--- config.mk ---
export PLATFORM = ihp-sg13g2
export DESIGN_NAME = ysyx_25030093_ifu_prefetch
export DESIGN_NICKNAME = d
export VERILOG_FILES = /design/src/rtl/ysyx_25030093_ifu_prefetch.sv
export SDC_FILE = /design/constraint.sdc
export NUM_CORES = 1
export LEC_CHECK = 0
export BUFFER_PORTS_ARGS = -buffer_cell sg13g2_buf_2
export CAP_MARGIN = 10
export CORE_ASPECT_RATIO = 0.7
export CORE_MARGIN = 24
export CORE_UTILIZATION = 41
export CTS_CLUSTER_SIZE = 8
export DETAILED_ROUTE_END_ITERATION = 16
export PLACE_DENSITY_LB_ADDON = 0.05
export SLEW_MARGIN = 20
export SYNTH_ARGS = -nofsm -noshare
export SYNTH_HDL_FRONTEND = slang
export SYNTH_SLANG_ARGS = --single-unit
--- constraint.sdc ---
create_clock -name clk -period 1.46 [get_ports clk]
set_input_delay 0.146 -clock clk [delete_from_list [all_inputs] [get_ports clk]]
set_output_delay 0.146 -clock clk [all_outputs]
set_load 0.005 [all_outputs]
--- src/rtl/ysyx_25030093_ifu_prefetch.sv ---
// Instruction prefetch unit: issues sequential word fetches, buffers in-order
// responses in a circular buffer and hands them to decode, with redirect flush.
module ysyx_25030093_ifu_prefetch #(
  parameter logic [31:0] RESET_PC = 32'h8000_0000,
  parameter int          DEPTH    = 4,
  parameter int          INST_W   = 32
) (
  input  logic              clk,
  input  logic              rst,
  input  logic              redirect_valid,
  input  logic [31:0]       redirect_pc,
  output logic              mem_req_valid,
  input  logic              mem_req_ready,
  output logic [31:0]       mem_req_addr,
  input  logic              mem_rsp_valid,
  input  logic [INST_W-1:0] mem_rsp_data,
  output logic              out_valid,
  input  logic              out_ready,
  output logic [INST_W-1:0] out_inst,
  output logic [31:0]       out_pc
);
  localparam int AW = $clog2(DEPTH);
  localparam int CW = AW + 1;
  localparam logic [CW:0] DEPTH_W = (CW+1)'(DEPTH);

  logic [31:0]       r_fetch_pc;
  logic [AW-1:0]     r_head;
  logic [AW-1:0]     r_tail;
  logic [AW-1:0]     r_fill_ptr;
  logic [CW-1:0]     r_count;
  logic [CW-1:0]     r_unfilled;
  logic [CW-1:0]     r_drop_cnt;
  logic [31:0]       r_pc   [DEPTH];
  logic [INST_W-1:0] r_inst [DEPTH];
  logic [DEPTH-1:0]  r_filled;

  logic [CW:0]       w_inflight;
  logic              w_req_fire;
  logic              w_fill;
  logic              w_drop;
  logic              w_out_fire;
  logic [DEPTH-1:0]  w_alloc_sel;
  logic [DEPTH-1:0]  w_fill_sel;
  logic [DEPTH-1:0]  w_free_sel;

  // Capacity counts both live entries and responses still owed to a flushed stream.
  assign w_inflight    = {1'b0, r_count} + {1'b0, r_drop_cnt};
  assign mem_req_valid = !rst && !redirect_valid && (w_inflight < DEPTH_W);
  assign mem_req_addr  = rst ? RESET_PC : r_fetch_pc;
  assign w_req_fire    = mem_req_valid && mem_req_ready;
  assign w_fill        = mem_rsp_valid && (r_drop_cnt == '0);
  assign w_drop        = mem_rsp_valid && (r_drop_cnt != '0);

  assign out_valid  = !rst && !redirect_valid && (r_count != '0) && r_filled[r_head];
  assign out_inst   = rst ? '0 : r_inst[r_head];
  assign out_pc     = rst ? '0 : r_pc[r_head];
  assign w_out_fire = out_valid && out_ready;

  generate
    for (genvar gi = 0; gi < DEPTH; gi++) begin : g_sel
      assign w_alloc_sel[gi] = w_req_fire && (r_tail == AW'(gi));
      assign w_fill_sel[gi]  = w_fill && (r_fill_ptr == AW'(gi));
      assign w_free_sel[gi]  = w_out_fire && (r_head == AW'(gi));
    end
  endgenerate

  always_ff @(posedge clk) begin
    if (rst) begin
      r_fetch_pc <= RESET_PC;
      r_head     <= '0;
      r_tail     <= '0;
      r_fill_ptr <= '0;
      r_count    <= '0;
      r_unfilled <= '0;
      r_drop_cnt <= '0;
    end else if (redirect_valid) begin
      r_fetch_pc <= {redirect_pc[31:2], 2'b00};
      r_head     <= '0;
      r_tail     <= '0;
      r_fill_ptr <= '0;
      r_count    <= '0;
      r_unfilled <= '0;
      // A response arriving now retires one of the owed/unfilled slots.
      r_drop_cnt <= r_drop_cnt + r_unfilled - CW'(mem_rsp_valid);
    end else begin
      if (w_req_fire) begin
        r_fetch_pc <= r_fetch_pc + 32'd4;
        r_tail     <= r_tail + 1'b1;
      end
      if (w_fill) r_fill_ptr <= r_fill_ptr + 1'b1;
      if (w_out_fire) r_head <= r_head + 1'b1;
      r_count    <= r_count + CW'(w_req_fire) - CW'(w_out_fire);
      r_unfilled <= r_unfilled + CW'(w_req_fire) - CW'(w_fill);
      r_drop_cnt <= r_drop_cnt - CW'(w_drop);
    end
  end

  always_ff @(posedge clk) begin
    if (rst || redirect_valid) r_filled <= '0;
    else                       r_filled <= (r_filled | w_fill_sel) & ~w_free_sel;
  end

  always_ff @(posedge clk) begin
    for (int i = 0; i < DEPTH; i++) begin
      if (w_alloc_sel[i]) r_pc[i] <= r_fetch_pc;
      if (w_fill_sel[i])  r_inst[i] <= mem_rsp_data;
    end
  end
endmodule

==> results of run 1 <==
-- cell type report --
cell class,instances,area [µm²]
Clock buffer,50,2270
Fill cell,3383,30000
Inverter,23,125
Multi-Input combinational cell,690,10700
Sequential cell,299,14700
Tie cell,303,2200
Timing Repair Buffer,355,3480
-- sequential cells by signal, summed over array words and instances (netlist names), named ones only --
signal,cells
r_fetch_pc,30
r_unfilled,3
r_fill_ptr,2
r_inst,128
r_pc,120
r_filled,4
r_drop_cnt,3
r_tail,2
r_count,3
r_head,2
-- kinds of logic (layout without fill, tap and decap cells) --
kind of cell              count (synthesis)  count (layout)  share of synthesized area
muxes                                   325             325                      0.267
and+or+nand+nor                         259             259                     0.0897
other                                     2             303                   0.000543
DFF                                     299             299                      0.548
buffers and inverters                   143             428                     0.0525
AOI/OAI and AO/OA                        91              91                     0.0340
xor gates and xnor gates                 15              15                    0.00814
-- repair_timing --
action	4_1_cts	5_1_grt
setup buffers	3	4
pin swaps	1	6
endpoints found under the setup margin	79	145
resized for setup	10	27
gates cloned	0	0
-- path summary, 6_finish.rpt --
kind / from / end / slack, ps / cells after the start
worst max-delay path: r_count[2]$_SDFF_PP0_ / r_unfilled[1]$_SDFF_PP0_ / 40 / 8
worst min-delay path: redirect_pc[14] / r_fetch_pc[14]$_SDFFE_PP0P_ / 60 / 3
worst max register to register: r_count[2]$_SDFF_PP0_ / r_unfilled[1]$_SDFF_PP0_ / 40 / 8
worst min register to register: r_filled[2]$_SDFF_PP0_ / r_filled[2]$_SDFF_PP0_ / 300 / 2
-- power by group through the flow --
stage / sequential (µW) / combinational (µW) / clock (µW)
after floorplan: 13100 / 1780 / 0
after global placement: 13300 / 2430 / 0
after detailed placement: 13300 / 2450 / 0
after CTS: 13200 / 2480 / 7600
after global routing: 13300 / 2720 / 7900
final: 13200 / 2440 / 7490
-- Yosys cell counts --
library cell	number	area share
sg13g2_a21o_1	4	0.0019
sg13g2_a21oi_1	35	0.012
sg13g2_a21oi_2	2	0.0011
sg13g2_a221oi_1	6	0.0033
sg13g2_a22oi_1	15	0.0061
sg13g2_and2_1	74	0.025
sg13g2_and3_1	11	0.0052
sg13g2_and4_1	5	0.0027
sg13g2_buf_1	59	0.016
sg13g2_buf_2	38	0.013
sg13g2_buf_4	4	0.0022
sg13g2_buf_8	19	0.017
sg13g2_dfrbpq_1	299	0.55
sg13g2_inv_1	23	0.0047
sg13g2_mux2_1	262	0.18
sg13g2_mux4_1	63	0.090
sg13g2_nand2_1	20	0.0054
sg13g2_nand2_2	1	0.00041
sg13g2_nand2b_1	1	0.00034
sg13g2_nand3_1	20	0.0068
sg13g2_nand3b_1	8	0.0038
sg13g2_nand4_1	16	0.0065
sg13g2_nor2_1	50	0.014
sg13g2_nor2_2	2	0.00081
sg13g2_nor2b_1	28	0.0095
sg13g2_nor3_1	8	0.0027
sg13g2_nor3_2	2	0.0012
sg13g2_nor4_1	6	0.0024
sg13g2_nor4_2	1	0.00081
sg13g2_o21ai_1	29	0.0098
sg13g2_or2_1	4	0.0014
sg13g2_or3_1	1	0.00047
sg13g2_or4_1	1	0.00054
sg13g2_tiehi	1	0.00027
sg13g2_tielo	1	0.00027
sg13g2_xnor2_1	8	0.0043
sg13g2_xor2_1	7	0.0038
-- worst reg2reg max path, stage by stage (launching register included) --
cell and delay, ps:
sg13g2_dfrbpq_2 190, sg13g2_or4_1 190, sg13g2_a221oi_1 140, sg13g2_buf_4 160, sg13g2_buf_8 90, sg13g2_buf_2 100
sg13g2_and3_1 140, sg13g2_mux2_1 110, sg13g2_mux2_1 160
-- per-stage QoR --
stage / cells / total power [µW] / cell area, µm² / hold WS, ps / TNS [ps]
2_1_floorplan: 1435 / 14900 / 28900 / 251 / 0
3_3_place_gp: 1661 / 15700 / 30900 / 296 / -1080
3_5_place_dp: 1663 / 15700 / 30900 / 300 / -2540
4_1_cts: 1716 / 23300 / 33300 / 18.3 / 0
5_1_grt: 1720 / 23900 / 33500 / 31.6 / -381
6_report: 1720 / 23100 / 33500 / 57.4 / 0
-- routing by layer --
layer | part of all wire | wire, µm | vias to the layer above
Metal1 | - | - | 5222
Metal2 | 0.51 | 27100 | 4311
Metal3 | 0.48 | 26000 | 59
Metal4 | 0.0089 | 478 | 0
Metal5 | 0 | 0 | -
==> impl_metrics.prom, run 1 <==
# TYPE chip_impl_metric gauge
chip_impl_metric{name="die_h",unit="µm"} 262
chip_impl_info{name="cts_tree",value="built"} 1
chip_impl_metric{name="worst_skew_pair.late_latency",unit="ps"} 270
chip_impl_metric{name="final_core_utilization",unit=""} 0.527
chip_impl_metric{name="syn-instance-count",unit=""} 1134
chip_impl_metric{name="pwr-share-clk",unit=""} 0.324
chip_impl_info{name="layout_common_cells",value="sg13g2_tiehi, sg13g2_dfrbpq_1, sg13g2_mux2_1"} 1
chip_impl_metric{name="p_comb_frac",unit=""} 0.106
chip_impl_metric{name="max_slew_violation_count",unit=""} 0
chip_impl_info{name="crit_path_max_delay_family",value="buffers and inverters"} 1
chip_impl_metric{name="grt_pass1_wl",unit="µm"} 80000
chip_impl_metric{name="count_of_unique_library_cells_instantiated_by_yosys",unit=""} 37
chip_impl_metric{name="final_antenna_net_count",unit=""} 0
chip_impl_metric{name="netSwitchingPower",unit="µW"} 3830
chip_impl_info{name="worst_setup_path_end_kind",value="flip-flop"} 1
chip_impl_metric{name="finalClockSkew",unit="ps"} 6.72
chip_impl_metric{name="grt_start_max_net_pins",unit=""} 9
chip_impl_metric{name="maximum_clock_path_buffer_count",unit=""} 3
chip_impl_metric{name="fmax",unit="GHz"} 0.706
chip_impl_metric{name="worst-path-buf-inv",unit=""} 3
chip_impl_metric{name="routed_via_density",unit=""} 5.58
chip_impl_metric{name="routed-via-count",unit=""} 9592
chip_impl_metric{name="seqPwrFrac",unit=""} 0.570
chip_impl_metric{name="power_report.internal_total",unit="µW"} 19300
chip_impl_metric{name="dr.first_iter.drc_count",unit=""} 370
chip_impl_metric{name="final_net_count",unit=""} 1789
chip_impl_info{name="critical-path-slowest-cell",value="sg13g2_dfrbpq_2"} 1
chip_impl_info{name="status",value="finished clean"} 1
chip_impl_metric{name="fp.dieArea",unit="µm²"} 92500
chip_impl_info{name="most_common_library_cell_in_the_layout_ignoring_fill_and_taps",value="sg13g2_tiehi"} 1
chip_impl_info{name="root_buffer_selected_by_cts",value="sg13g2_buf_16"} 1
chip_impl_metric{name="fanout_violations",unit=""} 0
chip_impl_metric{name="power.density_cell_area",unit="nW/µm²"} 691
chip_impl_metric{name="critPathMaxStageDelay",unit="ps"} 190
chip_impl_metric{name="yosys_register_bits",unit=""} 299
chip_impl_metric{name="core_region_area",unit="µm²"} 63500
chip_impl_metric{name="synth.avg_cell_area",unit="µm²"} 23.6
chip_impl_metric{name="syn_area",unit="µm²"} 26700
chip_impl_metric{name="die_width",unit="µm"} 353
chip_impl_info{name="path_class",value="flip-flop to flip-flop"} 1
chip_impl_metric{name="preCtsSetupSlack",unit="ps"} -90.7
chip_impl_metric{name="clk_pin_slew_worst_paths",unit="ps"} 20
chip_impl_info{name="cpMostUsedCell",value="sg13g2_mux2_1"} 1
chip_impl_metric{name="vias_in_the_first_global_route",unit=""} 10600
chip_impl_metric{name="cts_hold_buffers",unit=""} 0
chip_impl_metric{name="yosysSeqAreaShare",unit=""} 0.548
chip_impl_metric{name="cp_max_fo",unit=""} 7
chip_impl_metric{name="grt_util_all_layers",unit=""} 0.0751
chip_impl_info{name="grt_most_used_layer",value="Metal2"} 1
chip_impl_metric{name="relSlewSlack",unit=""} 0.897
chip_impl_metric{name="drt-pass1-iter-count",unit=""} 4
chip_impl_metric{name="post_route_cells_drive_above_1_share",unit=""} 0.184
chip_impl_metric{name="finalCriticalPeriod",unit="ps"} 1420
chip_impl_metric{name="worstPathRequired",unit="ps"} 1610
chip_impl_metric{name="grt_antenna_before_repair",unit=""} 0
chip_impl_metric{name="netSwitchingFraction",unit=""} 0.166
chip_impl_metric{name="final-hold-violation-count",unit=""} 0
chip_impl_metric{name="global_route.usage.metal2",unit=""} 0.169
chip_impl_metric{name="wl_per_cell",unit="µm"} 31.1
chip_impl_info{name="timing.critical_path.from_type",value="flip-flop"} 1
chip_impl_metric{name="top_level_ports",unit=""} 168
chip_impl_metric{name="hpwlAfterDp",unit="µm"} 41200
chip_impl_metric{name="num_antenna_cells",unit=""} 0
chip_impl_info{name="holdCritPathClass",value="primary input to flip-flop"} 1
chip_impl_metric{name="gp_routability_congestion",unit=""} 0.511
chip_impl_metric{name="floorplan.initialDensity",unit=""} 0.421
chip_impl_metric{name="total_leakage_power",unit="µW"} 2.10
chip_impl_metric{name="arrival_worst_endpoint",unit="ps"} 1570
chip_impl_metric{name="tapCellCount",unit=""} 0
chip_impl_metric{name="max_slew.worst_pin.slew",unit="ps"} 258
chip_impl_metric{name="cts.sink_count",unit=""} 299
chip_impl_metric{name="ys.warnings.count",unit=""} 1
chip_impl_metric{name="gr-usage-metal4",unit=""} 0
chip_impl_metric{name="row_count",unit=""} 55
chip_impl_metric{name="wl",unit="µm"} 53500
chip_impl_metric{name="cts_inserted_buffers",unit=""} 47
chip_impl_metric{name="globalRoutemetal3Util",unit=""} 0.134
chip_impl_metric{name="vdd_drop_max",unit="µV"} 6240
chip_impl_metric{name="grt_overflow",unit=""} 0
chip_impl_metric{name="setup_viol_count_final",unit=""} 0
chip_impl_info{name="path_cells",value="or4_1 > a221oi_1 > buf_4 > buf_8 > buf_2 > and3_1 > mux2_1 > mux2_1"} 1
chip_impl_metric{name="layout-area-overhead-vs-synth",unit="%"} 25.1
chip_impl_metric{name="max-cap-violations",unit=""} 0
chip_impl_metric{name="route.detailed.drc",unit=""} 0
chip_impl_metric{name="setup_ws",unit="ps"} 43.2
chip_impl_metric{name="io_buffer_count",unit=""} 161
chip_impl_metric{name="final.period_utilization",unit=""} 0.970
chip_impl_metric{name="htreeDepth",unit=""} 3
(Power assumes the default switching activity.)
==> run 2, diff against run 1 <==
BUFFER_PORTS_ARGS = not set   (was -buffer_cell sg13g2_buf_2)
CTS_CLUSTER_SIZE = 5   (was 8)
DONT_BUFFER_PORTS = 1   (was not set)
==> impl_metrics.prom, run 2 (same netlist as run 1, synthesis figures left out) <==
# TYPE chip_impl_metric gauge
chip_impl_metric{name="max_slew_violation_count",unit=""} 0
chip_impl_metric{name="cp_max_fo",unit=""} 6
chip_impl_metric{name="place.detailed.instances",unit=""} 1479
chip_impl_metric{name="drt-pass1-iter-count",unit=""} 4
chip_impl_metric{name="max_slew.worst_pin.slew",unit="ps"} 291
chip_impl_metric{name="stdcell_count",unit=""} 1645
chip_impl_metric{name="grt_overflow",unit=""} 0
chip_impl_metric{name="fp.dieArea",unit="µm²"} 92500
chip_impl_metric{name="fillerInstances",unit=""} 3262
chip_impl_info{name="timing.critical_path.from_type",value="flip-flop"} 1
chip_impl_metric{name="dr.first_iter.drc_count",unit=""} 365
chip_impl_metric{name="max-cap-violations",unit=""} 0
chip_impl_metric{name="cts_inserted_buffers",unit=""} 77
chip_impl_metric{name="final_antenna_net_count",unit=""} 0
chip_impl_metric{name="wl_per_cell",unit="µm"} 32.9
chip_impl_info{name="path_class",value="flip-flop to flip-flop"} 1
chip_impl_metric{name="top_level_ports",unit=""} 168
chip_impl_metric{name="floorplan.initialDensity",unit=""} 0.421
chip_impl_metric{name="tapCellCount",unit=""} 0
chip_impl_metric{name="p_total",unit="µW"} 26600
chip_impl_metric{name="fanout_violations",unit=""} 1
chip_impl_metric{name="die_h",unit="µm"} 262
chip_impl_metric{name="row_count",unit=""} 55
chip_impl_metric{name="fmax",unit="GHz"} 0.701
chip_impl_metric{name="grt_pass1_wl",unit="µm"} 80400
chip_impl_metric{name="cts.sink_count",unit=""} 299
chip_impl_info{name="worst_setup_path_end_kind",value="flip-flop"} 1
chip_impl_metric{name="final_core_utilization",unit=""} 0.546
chip_impl_info{name="cts_tree",value="built"} 1
chip_impl_metric{name="route.detailed.drc",unit=""} 0
chip_impl_metric{name="routed_via_density",unit=""} 5.72
chip_impl_metric{name="arrival_worst_endpoint",unit="ps"} 1620
chip_impl_metric{name="grt_antenna_before_repair",unit=""} 0
chip_impl_metric{name="final_net_count",unit=""} 1712
chip_impl_info{name="violations",value="max-fanout violations"} 1
chip_impl_metric{name="layout-area-overhead-vs-synth",unit="%"} 29.5
chip_impl_metric{name="clk_pin_slew_worst_paths",unit="ps"} 20
chip_impl_metric{name="finalClockSkew",unit="ps"} 5.68
chip_impl_info{name="reg_top3",value="r_inst (128), r_pc (120), r_fetch_pc (30)"} 1
chip_impl_metric{name="io_buffer_count",unit=""} 0
chip_impl_metric{name="maximum_clock_path_buffer_count",unit=""} 3
chip_impl_info{name="largest-register",value="r_inst"} 1
chip_impl_info{name="root_buffer_selected_by_cts",value="sg13g2_buf_16"} 1
chip_impl_metric{name="vias_in_the_first_global_route",unit=""} 10500
chip_impl_metric{name="core_region_area",unit="µm²"} 63500
chip_impl_info{name="layout_common_cells",value="sg13g2_tiehi, sg13g2_dfrbpq_1, sg13g2_mux2_1"} 1
chip_impl_metric{name="final-hold-violation-count",unit=""} 0
chip_impl_metric{name="finalCriticalPeriod",unit="ps"} 1430
chip_impl_info{name="holdCritPathClass",value="primary input to flip-flop"} 1
chip_impl_metric{name="routed-via-count",unit=""} 9405
chip_impl_metric{name="vdd_drop_max",unit="µV"} 5730
chip_impl_metric{name="gp_routability_congestion",unit=""} 0.510
chip_impl_metric{name="largest_register_ffs",unit=""} 128
chip_impl_metric{name="final.period_utilization",unit=""} 0.977
chip_impl_metric{name="grt_start_max_net_pins",unit=""} 38
chip_impl_metric{name="hpwlAfterDp",unit="µm"} 38900
chip_impl_metric{name="die_width",unit="µm"} 353
chip_impl_metric{name="num_antenna_cells",unit=""} 0
chip_impl_info{name="status",value="finished, violations left"} 1
chip_impl_metric{name="worst_skew_pair.late_latency",unit="ps"} 310
chip_impl_metric{name="htreeDepth",unit=""} 4
chip_impl_metric{name="grt_util_all_layers",unit=""} 0.0762
chip_impl_metric{name="post_route_cells_drive_above_1_share",unit=""} 0.113
chip_impl_metric{name="total_leakage_power",unit="µW"} 2.08
chip_impl_metric{name="worstPathRequired",unit="ps"} 1650
chip_impl_info{name="most_common_library_cell_in_the_layout_ignoring_fill_and_taps",value="sg13g2_tiehi"} 1
chip_impl_metric{name="relSlewSlack",unit=""} 0.884
chip_impl_metric{name="setup_viol_count_final",unit=""} 0
chip_impl_metric{name="finalInstanceArea",unit="µm²"} 34600
chip_impl_info{name="rsz0062_at_grt",value="yes"} 1
chip_impl_metric{name="power.density_cell_area",unit="nW/µm²"} 769
chip_impl_metric{name="wl",unit="µm"} 54100
chip_impl_metric{name="area_of_placed_instances",unit="µm²"} 29400
run 2: cell types whose count changed in the layout (fill, tap and decap cells not counted), moves of 3 or more:
| cell | previous run | this run |
|---|---|---|
| sg13g2_buf_2 | 200 | 29 |
| sg13g2_dlygate4sd3_1 | 0 | 67 |
| sg13g2_buf_16 | 50 | 85 |
| sg13g2_buf_1 | 108 | 92 |
| sg13g2_buf_8 | 22 | 28 |
| sg13g2_buf_4 | 25 | 28 |
run 2: final timing paths:
| kind | start | endpoint | slack [ps] | depth (start not counted) |
|---|---|---|---|---|
| worst max register to register | r_count[0]$_SDFF_PP0_ | r_pc[1][29]$_DFFE_PP_ | 30 | 8 |
| worst min-delay path | redirect_valid | r_fetch_pc[28]$_SDFFE_PP0P_ | 10 | 3 |
| worst min register to register | r_filled[3]$_SDFF_PP0_ | r_filled[3]$_SDFF_PP0_ | 310 | 2 |
| worst max-delay path | r_count[0]$_SDFF_PP0_ | r_pc[1][29]$_DFFE_PP_ | 30 | 8 |
run 2: worst max-delay path: stages (launching register included):
cell	delay [ps]
sg13g2_dfrbpq_2	180
sg13g2_a21o_1	110
sg13g2_a221oi_1	170
sg13g2_buf_2	130
sg13g2_and2_2	140
sg13g2_nand3b_1	200
sg13g2_buf_8	150
sg13g2_buf_8	80
sg13g2_mux2_1	130
run 2: repair_timing:
item	in CTS	in global routing
hold buffers	67	0
setup endpoints to repair	102	143
pin swaps	2	6
gates resized for setup	11	35
hold endpoints to repair	158	0
setup buffers	2	12
run 2: cell type report:
cell class / instances / area (µm²) / area share
multi-input cells: 690 / 10700 / 0.309
repair buffers: 248 / 3270 / 0.0945
flip-flops and latches: 299 / 14700 / 0.423
clock inverters: 1 / 5.44 / 0.000157
clock buffers: 81 / 3670 / 0.106
tie cells: 303 / 2200 / 0.0635
inverters: 23 / 125 / 0.00361
run 2: through the flow:
step	hold WS, ps	setup slack, ps	TNS, ps
after floorplan	251	130	0
after global placement	238	-53.0	-1560
after detailed placement	231	-79.4	-3220
after CTS	2.20	-0.891	-0.891
after global routing	10.6	-46.4	-1820
final	14.8	33.5	0
run 2: routing by layer:
metal | wire, µm | track usage
Metal2 | 26200 | 0.163
Metal5 | 0 | 0
Metal3 | 27500 | 0.143
Metal4 | 370 | 0.000228
run 2: power breakdown:
part           switching (µW)  total, µW  internal (µW)
clock                    3160      11200           8030
sequential                403      13200          12800
combinational             853       2280           1420
==> run 3, diff against run 2 <==
CORE_MARGIN = not set   (was 24)
==> impl_metrics.prom, run 3 (same netlist as run 1, synthesis figures left out) <==
# TYPE chip_impl_metric gauge
chip_impl_info{name="status",value="finished, violations left"} 1
chip_impl_info{name="violations",value="max-fanout violations"} 1
chip_impl_metric{name="die_width",unit="µm"} 340
chip_impl_info{name="timing.critical_path.from_type",value="flip-flop"} 1
chip_impl_metric{name="vdd_drop_max",unit="µV"} 9660
chip_impl_metric{name="fmax",unit="GHz"} 0.728
chip_impl_info{name="largest-register",value="r_inst"} 1
chip_impl_info{name="reg_top3",value="r_inst (128), r_pc (120), r_fetch_pc (30)"} 1
chip_impl_metric{name="arrival_worst_endpoint",unit="ps"} 1560
chip_impl_metric{name="grt_overflow",unit=""} 0
chip_impl_metric{name="htreeDepth",unit=""} 4
chip_impl_metric{name="finalCriticalPeriod",unit="ps"} 1370
chip_impl_metric{name="area_of_placed_instances",unit="µm²"} 29300
chip_impl_metric{name="route.detailed.drc",unit=""} 0
chip_impl_metric{name="clk_pin_slew_worst_paths",unit="ps"} 20
chip_impl_metric{name="drt-pass1-iter-count",unit=""} 4
chip_impl_metric{name="critPathMaxStageDelay",unit="ps"} 190
chip_impl_metric{name="wl_per_cell",unit="µm"} 32.5
chip_impl_metric{name="fp.dieArea",unit="µm²"} 84600
chip_impl_info{name="root_buffer_selected_by_cts",value="sg13g2_buf_16"} 1
chip_impl_metric{name="timing.hold.ws",unit="ps"} 2.47
chip_impl_metric{name="maximum_clock_path_buffer_count",unit=""} 3
chip_impl_info{name="most_common_library_cell_in_the_layout_ignoring_fill_and_taps",value="sg13g2_tiehi"} 1
chip_impl_info{name="worst_setup_path_end_kind",value="flip-flop"} 1
chip_impl_metric{name="final_core_utilization",unit=""} 0.534
chip_impl_metric{name="vias_in_the_first_global_route",unit=""} 10500
chip_impl_info{name="layout_common_cells",value="sg13g2_tiehi, sg13g2_dfrbpq_1, sg13g2_mux2_1"} 1
chip_impl_metric{name="max_slew.worst_pin.slew",unit="ps"} 264
chip_impl_metric{name="num_antenna_cells",unit=""} 0
chip_impl_metric{name="routed-via-count",unit=""} 9377
chip_impl_metric{name="gp_routability_congestion",unit=""} 0.476
chip_impl_info{name="rr_startpoint",value="r_count[2]$_SDFF_PP0_"} 1
chip_impl_metric{name="power.density_cell_area",unit="nW/µm²"} 774
chip_impl_metric{name="worstPathRequired",unit="ps"} 1650
chip_impl_metric{name="finalClockSkew",unit="ps"} 5.55
chip_impl_metric{name="grt_pass1_wl",unit="µm"} 78600
chip_impl_info{name="path_cells",value="or4_1 > a221oi_1 > and2_2 > nand3_1 > buf_2 > buf_4 > mux2_1"} 1
chip_impl_info{name="timing.critical_path.from",value="r_count[2]$_SDFF_PP0_"} 1
chip_impl_metric{name="total_leakage_power",unit="µW"} 2.16
chip_impl_metric{name="fanout_violations",unit=""} 1
chip_impl_metric{name="worst_skew_pair.late_latency",unit="ps"} 310
chip_impl_metric{name="routed_via_density",unit=""} 5.79
chip_impl_info{name="cts_tree",value="built"} 1
chip_impl_metric{name="tapCellCount",unit=""} 0
chip_impl_metric{name="cts.sink_count",unit=""} 299
chip_impl_metric{name="finalInstanceArea",unit="µm²"} 34400
chip_impl_metric{name="worst-path-buf-inv",unit=""} 2
chip_impl_metric{name="largest_register_ffs",unit=""} 128
chip_impl_metric{name="io_buffer_count",unit=""} 0
chip_impl_metric{name="grt_antenna_before_repair",unit=""} 0
chip_impl_metric{name="setup_tns",unit="ps"} 0
chip_impl_metric{name="max_slew_violation_count",unit=""} 0
chip_impl_metric{name="core_region_area",unit="µm²"} 64500
chip_impl_metric{name="cp_max_fo",unit=""} 5
chip_impl_metric{name="max-cap-violations",unit=""} 0
chip_impl_info{name="critical-path-slowest-cell",value="sg13g2_dfrbpq_1"} 1
chip_impl_metric{name="post_route_cells_drive_above_1_share",unit=""} 0.114
chip_impl_metric{name="floorplan.initialDensity",unit=""} 0.415
chip_impl_metric{name="hpwlAfterDp",unit="µm"} 37500
chip_impl_metric{name="final_net_count",unit=""} 1686
chip_impl_info{name="holdCritPathClass",value="primary input to flip-flop"} 1
chip_impl_info{name="crit_path_max_delay_family",value="simple AND/OR/NAND/NOR gates"} 1
chip_impl_metric{name="row_count",unit=""} 56
chip_impl_metric{name="grt_util_all_layers",unit=""} 0.0811
chip_impl_info{name="path_class",value="flip-flop to flip-flop"} 1
chip_impl_metric{name="setup_viol_count_final",unit=""} 0
chip_impl_metric{name="dr.first_iter.drc_count",unit=""} 399
chip_impl_metric{name="grt_start_max_net_pins",unit=""} 46
chip_impl_metric{name="relSlewSlack",unit=""} 0.895
chip_impl_metric{name="cts_inserted_buffers",unit=""} 77
chip_impl_metric{name="final_antenna_net_count",unit=""} 0
chip_impl_metric{name="layout-area-overhead-vs-synth",unit="%"} 28.7
chip_impl_metric{name="top_level_ports",unit=""} 168
chip_impl_metric{name="wl",unit="µm"} 52500
chip_impl_info{name="rsz0062_at_grt",value="yes"} 1
chip_impl_info{name="hold_path_startpoint",value="redirect_valid"} 1
chip_impl_metric{name="fillerInstances",unit=""} 3349
chip_impl_metric{name="die_h",unit="µm"} 249
chip_impl_metric{name="final-hold-violation-count",unit=""} 0
chip_impl_metric{name="final.period_utilization",unit=""} 0.941
[run 3: where the power goes]
group | total [µW] | internal [µW] | switching [µW]
combinational | 2280 | 1430 | 844
clock | 11200 | 8030 | 3140
sequential | 13200 | 12800 | 414
[run 3: layout make-up]
cell class	count	area, µm²	area share
Clock buffer	81	3670	0.107
Clock inverter	1	5.44	0.000158
Inverter	23	125	0.00364
Multi-Input combinational cell	690	10700	0.312
Sequential cell	299	14700	0.425
Tie cell	303	2200	0.0639
Timing Repair Buffer	222	3040	0.0884
[run 3: per-layer routing]
layer,GRT usage,vias up,routed length (µm)
Metal1,-,5023,-
Metal2,0.176,4270,25700
Metal3,0.150,84,26400
Metal4,0,0,501
Metal5,0,-,0
[run 3: what timing repair did]
action,in CTS,in global routing
pin swaps,0,11
gates resized for setup,7,34
endpoints found under the setup margin,27,165
hold buffers,66,0
endpoints found under the hold margin,158,0
setup buffers,0,9
[run 3: path summary, 6_finish.rpt]
check,slack [ps],to,cells past startpoint
setup / recovery,90,r_pc[3][24]$_DFFE_PP_,7
hold / removal,2,r_drop_cnt[1]$_SDFF_PP0_,2
setup reg to reg,90,r_pc[3][24]$_DFFE_PP_,7
hold reg to reg,300,r_filled[2]$_SDFF_PP0_,2
[run 3: worst reg2reg max path, delay by kind of cell, from the launching register on]
| family | cells | stage delay (ps) |
|---|---|---|
| multiplexers | 1 | 140 |
| AND/OR/NAND/NOR | 3 | 520 |
| flip-flops | 1 | 190 |
| buffers and inverters | 2 | 260 |
| AO/OA/AOI/OAI | 1 | 160 |
[run 3: metrics by stage]
step	std cells	total power, µW	setup slack (ps)
2_1_floorplan	1435	14900	130
3_3_place_gp	1458	15400	15.5
3_5_place_dp	1458	15400	-32.1
4_1_cts	1606	26800	-13.6
5_1_grt	1619	27500	-17.3
6_report	1619	26600	86.1
